$ cat config.mk
export PLATFORM = asap7
export DESIGN_NAME = conv_window_gen
export DESIGN_NICKNAME = d
export VERILOG_FILES = /design/src/rtl/conv_pkg.sv /design/src/rtl/row_delay.sv /design/src/rtl/conv_window_gen.sv
export SDC_FILE = /design/constraint.sdc
export NUM_CORES = 2
export LEC_CHECK = 0
export BUFFER_PORTS_ARGS = -buffer_cell BUFx2_ASAP7_75t_R
export CAP_MARGIN = 20
export CORE_MARGIN = 0.75
export CORE_UTILIZATION = 55
export CORNER = BC
export DETAILED_ROUTE_END_ITERATION = 8
export PLACE_DENSITY = 0.73
export RECOVER_POWER = 100
export SLEW_MARGIN = 20
export SYNTH_ARGS = -nofsm -noshare
export SYNTH_HDL_FRONTEND = slang
export SYNTH_SLANG_ARGS = --single-unit
$ cat constraint.sdc
# times in ps, capacitances in fF
create_clock -name clk -period 515 [get_ports clk]
set_input_delay 103 -clock clk [delete_from_list [all_inputs] [get_ports clk]]
set_output_delay 103 -clock clk [all_outputs]
set_load 2 [all_outputs]
$ cat src/rtl/conv_pkg.sv
// Shared constants for the 3x3 convolution window datapath.
package conv_pkg;
  localparam int unsigned K          = 3;
  localparam int unsigned DATA_W_DEF = 9;

  // Window element indices: row-major, top-left first, bottom-right newest.
  localparam int unsigned W_TL = 0;
  localparam int unsigned W_TM = 1;
  localparam int unsigned W_TR = 2;
  localparam int unsigned W_ML = 3;
  localparam int unsigned W_MM = 4;
  localparam int unsigned W_MR = 5;
  localparam int unsigned W_BL = 6;
  localparam int unsigned W_BM = 7;
  localparam int unsigned W_BR = 8;
endpackage

$ cat src/rtl/row_delay.sv
// DEPTH-deep, DATA_W-wide delay line advancing only when en is high.
module row_delay #(
  parameter int unsigned DATA_W = 9,
  parameter int unsigned DEPTH  = 226
) (
  input  logic              clk,
  input  logic              rst,
  input  logic              en,
  input  logic [DATA_W-1:0] din,
  output logic [DATA_W-1:0] dout
);
  logic [DEPTH*DATA_W-1:0] sr;

  always_ff @(posedge clk) begin
    if (rst)
      sr <= '0;
    else if (en)
      sr <= {sr[(DEPTH-1)*DATA_W-1:0], din};
  end

  assign dout = sr[DEPTH*DATA_W-1 -: DATA_W];
endmodule

$ cat src/rtl/conv_window_gen.sv
// Streaming 3x3 window generator: raster pixels in, one window per valid
// output position out, with valid/ready flow control on both sides.
module conv_window_gen
  import conv_pkg::*;
#(
  parameter int unsigned DATA_W = DATA_W_DEF,
  parameter int unsigned IMG_W  = 226,
  parameter int unsigned IMG_H  = 226,
  parameter int unsigned STRIDE = 1
) (
  input  logic                  clk,
  input  logic                  rst,
  input  logic                  in_valid,
  output logic                  in_ready,
  input  logic [DATA_W-1:0]     in_data,
  output logic                  out_valid,
  input  logic                  out_ready,
  output logic [K*K*DATA_W-1:0] win,
  output logic                  out_last
);
  localparam int unsigned COL_W    = $clog2(IMG_W);
  localparam int unsigned ROW_W    = $clog2(IMG_H);
  localparam int unsigned LAST_ROW = 2 + ((IMG_H - 3) / STRIDE) * STRIDE;
  localparam int unsigned LAST_COL = 2 + ((IMG_W - 3) / STRIDE) * STRIDE;

  logic [COL_W-1:0]       col;
  logic [ROW_W-1:0]       row;
  logic                   accept;
  logic                   stride_ok;
  logic                   emit_pos;
  logic                   last_pos;
  logic [DATA_W-1:0]      rd0_out;
  logic [DATA_W-1:0]      rd1_out;
  logic [DATA_W-1:0]      col_l   [K];
  logic [DATA_W-1:0]      col_m   [K];
  logic [DATA_W-1:0]      col_new [K];
  logic [K*K*DATA_W-1:0]  win_next;

  assign in_ready = !rst && (!out_valid || out_ready);
  assign accept   = in_valid && in_ready;

  // Raster position of the pixel currently offered on in_data.
  always_ff @(posedge clk) begin
    if (rst) begin
      col <= '0;
      row <= '0;
    end else if (accept) begin
      if (col == COL_W'(IMG_W - 1)) begin
        col <= '0;
        row <= (row == ROW_W'(IMG_H - 1)) ? '0 : row + ROW_W'(1);
      end else begin
        col <= col + COL_W'(1);
      end
    end
  end

  row_delay #(.DATA_W(DATA_W), .DEPTH(IMG_W)) u_rd0 (
    .clk  (clk),
    .rst  (rst),
    .en   (accept),
    .din  (in_data),
    .dout (rd0_out)
  );

  row_delay #(.DATA_W(DATA_W), .DEPTH(IMG_W)) u_rd1 (
    .clk  (clk),
    .rst  (rst),
    .en   (accept),
    .din  (rd0_out),
    .dout (rd1_out)
  );

  // With stride 2 the valid anchors are the even rows/columns.
  always_comb begin
    stride_ok = 1'b1;
    if (STRIDE == 2)
      stride_ok = !row[0] && !col[0];
  end

  assign emit_pos = (row >= ROW_W'(2)) && (col >= COL_W'(2)) && stride_ok;
  assign last_pos = (row == ROW_W'(LAST_ROW)) && (col == COL_W'(LAST_COL));

  assign col_new[0] = rd1_out;
  assign col_new[1] = rd0_out;
  assign col_new[2] = in_data;

  always_comb begin
    win_next = '0;
    win_next[W_TL*DATA_W +: DATA_W] = col_l[0];
    win_next[W_TM*DATA_W +: DATA_W] = col_m[0];
    win_next[W_TR*DATA_W +: DATA_W] = col_new[0];
    win_next[W_ML*DATA_W +: DATA_W] = col_l[1];
    win_next[W_MM*DATA_W +: DATA_W] = col_m[1];
    win_next[W_MR*DATA_W +: DATA_W] = col_new[1];
    win_next[W_BL*DATA_W +: DATA_W] = col_l[2];
    win_next[W_BM*DATA_W +: DATA_W] = col_m[2];
    win_next[W_BR*DATA_W +: DATA_W] = col_new[2];
  end

  // Two older columns of the window; the newest column comes straight from the inputs.
  always_ff @(posedge clk) begin
    if (rst) begin
      for (int i = 0; i < K; i++) begin
        col_l[i] <= '0;
        col_m[i] <= '0;
      end
    end else if (accept) begin
      for (int i = 0; i < K; i++) begin
        col_l[i] <= col_m[i];
        col_m[i] <= col_new[i];
      end
    end
  end

  always_ff @(posedge clk) begin
    if (rst) begin
      out_valid <= 1'b0;
      out_last  <= 1'b0;
      win       <= '0;
    end else if (accept) begin
      out_valid <= emit_pos;
      out_last  <= emit_pos && last_pos;
      if (emit_pos)
        win <= win_next;
    end else if (out_ready) begin
      out_valid <= 1'b0;
      out_last  <= 1'b0;
    end
  end
endmodule

==> results.sh <==
export IMPL_setup_viol=0
export IMPL_path_buf_inv=1
export IMPL_grt_total_usage_pct=7.93
export IMPL_ff2ff_path_depth=4
export IMPL_switching_power_w=0.00598
export IMPL_cts_tree="built"
export IMPL_synth_area_leader_cell="DFFHQNx1"
export IMPL_syn_to_final_growth_pct=2.88
export IMPL_post_drt_wl_per_cell_um=1.83
export IMPL_vdd_ir_drop_max_v=0.00552
export IMPL_die_area_um2=4380
export IMPL_post_route_period_util_pct=84.0
export IMPL_clkPwrFrac_pct=39.6
export IMPL_rows=239
export IMPL_clkTransAtPathRegs_ps=17
export IMPL_critical_path_required_ps=612
export IMPL_p_comb_share_pct=9.4
export IMPL_crit_chain="OR2x2, AND3x1, BUFx24, OA211x2"
export IMPL_grt_first_pass_wirelength_um=51600
export IMPL_yosys_most_used_dff="DFFHQNx1"
export IMPL_yosysWarnings=5
export IMPL_power_frac_seq_pct=51.0
export IMPL_ant_nets=0
export IMPL_skew_ps=14.1
export IMPL_dp_hpwl_um=16100
export IMPL_instances_no_fill=16500
export IMPL_drt_iter0_markers=6519
export IMPL_synth_cell_types=29
export IMPL_dieWidth_um=66.2
export IMPL_rsz0062_at_grt="no"
export IMPL_synth_xor_area_share_pct=0.0209
export IMPL_cts_htree_levels=4
export IMPL_drc_errors=0
export IMPL_drv_slew=308
export IMPL_fin_crit_ps=433
export IMPL_synthAdderAreaFrac_pct=0
export IMPL_p_sw_share_pct=22.1
export IMPL_critPathKind="reg -> reg"
export IMPL_port_buffers=96
export IMPL_cts_made_buffers=203
export IMPL_synth_seq_area_share_pct=53.5
export IMPL_grt_pass1_vias=115000
export IMPL_start_kind="flop"
export IMPL_syn_inst=16300
export IMPL_crit_start="out_valid"
export IMPL_gp_congestion=0.525
export IMPL_setup_tns_ps=0
export IMPL_layout_drive_gt1_share_pct=31.9
export IMPL_min_from="col_m[0][15]"
export IMPL_min_path_cells=1
export IMPL_cts_root_buf="BUFx16f"
export IMPL_postCtsSetupBuffers=0
export IMPL_insertion_delay_ps=105
export IMPL_clockBufferDepth=4
export IMPL_io_pins=97
export IMPL_synth_top_area_share_pct=53.5
export IMPL_cp_top_family="simple AND/OR/NAND/NOR gates"
export IMPL_core_area_um2=4170
export IMPL_drv_cap=2
export IMPL_final_hold_violation_count=0
export IMPL_worst_pin_slew_ps=394
export IMPL_placed_cells=16100
export IMPL_drtPass1Iterations=7
export IMPL_p_leak_nw=1540
export IMPL_cp_slowest_cell="AND3x1"
export IMPL_gr_total_overflow=0
export IMPL_grt_max_degree=207
export IMPL_nNetsFinal=15600
export IMPL_timing_rr_end="u_rd0.sr[1968]"
export IMPL_avgSynthCellArea_um2=0.141
export IMPL_diodes=0
export IMPL_async_flop_share_pct=0
export IMPL_synth_common_cells="4221 x DFFHQNx1, 4131 x OA211x2, 4055 x NAND2x1, 2188 x INVx1, 969 x BUFx2"
export IMPL_synth_nets=16300
export IMPL_synthTopCellsByArea="DFFHQNx1 53%, OA211x2 21%, NAND2x1 15%, INVx1 4.2%, BUFx2 3.1%"
export IMPL_intPower_w=0.0211
export IMPL_synthesis_area_um2=2300
export IMPL_critPathArrivalTime_ps=529
export IMPL_synth_comb_area_leader="compound AO/OA/AOI/OAI gates"
export IMPL_fmax_mhz=2310
export IMPL_status="finished, violations left"
export IMPL_drt_wl_total_um=30100
export IMPL_yosysMostFrequentCell="DFFHQNx1"
export IMPL_initial_core_util_pct=55.2
export IMPL_r2r_slack_ps=82
export IMPL_maxSlewHeadroom_pct=-23.0
export IMPL_hold_end="col_l[0][15]"
export IMPL_via_per_inst=7.66
export IMPL_powerDensity_nw_per_um2=11400
export IMPL_critPathMaxStageDelay_ps=92
export IMPL_hold_class="reg -> reg"
export IMPL_end_kind="flop"
export IMPL_violations="capacitance limit, slew limit"
export IMPL_synth_compound_area_share_pct=21.7
export IMPL_numClockSinks=4221
export IMPL_fp_dieH_um=66.2
export IMPL_crit_path_max_fanout=136
export IMPL_ys_ff_latch=4221
export IMPL_yosys_area_share_simple_pct=15.8
export IMPL_vias=126000
export IMPL_r2r_start="out_valid"
-- per-stage QoR --
stage | power [W] | hold slack, ps | instance area [um^2] | setup slack [ps] | util [%]
final | 0.0270 | 29.5 | 2370 | 82.2 | 56.8
after global routing | 0.0277 | 18.5 | 2370 | 72.2 | 56.8
after global placement | 0.0167 | 34.3 | 2260 | 125 | 54.2
after detailed placement | 0.0167 | 34.6 | 2260 | 135 | 54.2
after floorplan | 0.0165 | 34.0 | 2300 | 234 | -
after CTS | 0.0272 | 2.06 | 2380 | 132 | 57.0
-- what timing repair did --
item                                    4_1_cts  5_1_grt
resized for setup                             0        0
endpoints found under the setup margin        0        0
hold buffers                                 28        0
endpoints found under the hold margin        29        0
-- flip-flops by register name, indices dropped and copies added, names as in the netlist --
signal and cells:
col_m 27, out_valid 1, row 8, u_rd1.sr 2034, col 8, u_rd0.sr 2034, out_last 1, col_l 27
win 81
-- per-layer routing --
layer	routed length [um]	up-vias	part of all wire, %	GRT usage, %
M1	-	52600	-	-
M2	13900	68500	46	22.1
M3	13500	4486	45	14.5
M4	2110	349	7.0	1.44
M5	497	0	1.7	1.01
M6	0	0	0	0
M7	0	-	0	0
-- how the worst max path moves through the flow --
| stage | depth (start not counted) | slack, ps | to |
|---|---|---|---|
| CTS | 3 | 132 | in_ready |
| floorplan | 4 | 234 | in_ready |
| global placement | 6 | 125 | u_rd1.sr[965] |
| global route | 5 | 72 | win[23] |
| detailed placement | 6 | 135 | u_rd1.sr[988] |
| finish | 4 | 82 | u_rd0.sr[1968] |
-- power groups by stage --
| stage | Sequential, W | Combinational (W) | Clock, W |
|---|---|---|---|
| after global placement | 0.0142 | 0.00246 | 0 |
| after detailed placement | 0.0142 | 0.00248 | 0 |
| after global routing | 0.0138 | 0.00268 | 0.0112 |
| after CTS | 0.0138 | 0.00250 | 0.0108 |
| after floorplan | 0.0141 | 0.00237 | 0 |
| final | 0.0138 | 0.00254 | 0.0107 |
-- logic make-up after synthesis --
| group | Yosys count |
|---|---|
| DFF | 4221 |
| AOI/OAI and AO/OA | 4302 |
| buffers and inverters | 3601 |
| xor gates and xnor gates | 3 |
| and+or+nand+nor | 4153 |
-- area by class of cell --
class,instances,area [um^2]
repair buffers,499,39.9
flip-flops and latches,4221,1230
inverters,2189,95.8
clock inverters,45,5.95
well taps,719,21.0
clock buffers,321,110
fillers,19600,1800
multi-input cells,8458,864
-- cell usage in the layout, fill, tap and decap left out, drive strengths merged --
cell,synthesis,routed
AO21,95,95
BUF,1412,820
AOI22,1,1
OR2,1,1
OAI21,33,33
OA211,4131,4131
AO32,27,27
AND3,20,20
XNOR2,1,1
XOR2,2,2
NOR3,3,3
OR5,4,4
AOI21,2,2
NOR2,9,9
AND2,7,7
AND4,3,3
OAI22,9,9
OR3,36,36
NAND2,4055,4055
OA21,4,4
AND5,5,5
DFFHQN,4221,4221
OR4,10,10
INV,2189,2227
CKINVDC,0,7
Note: power is estimated with default switching activity, not from simulation.
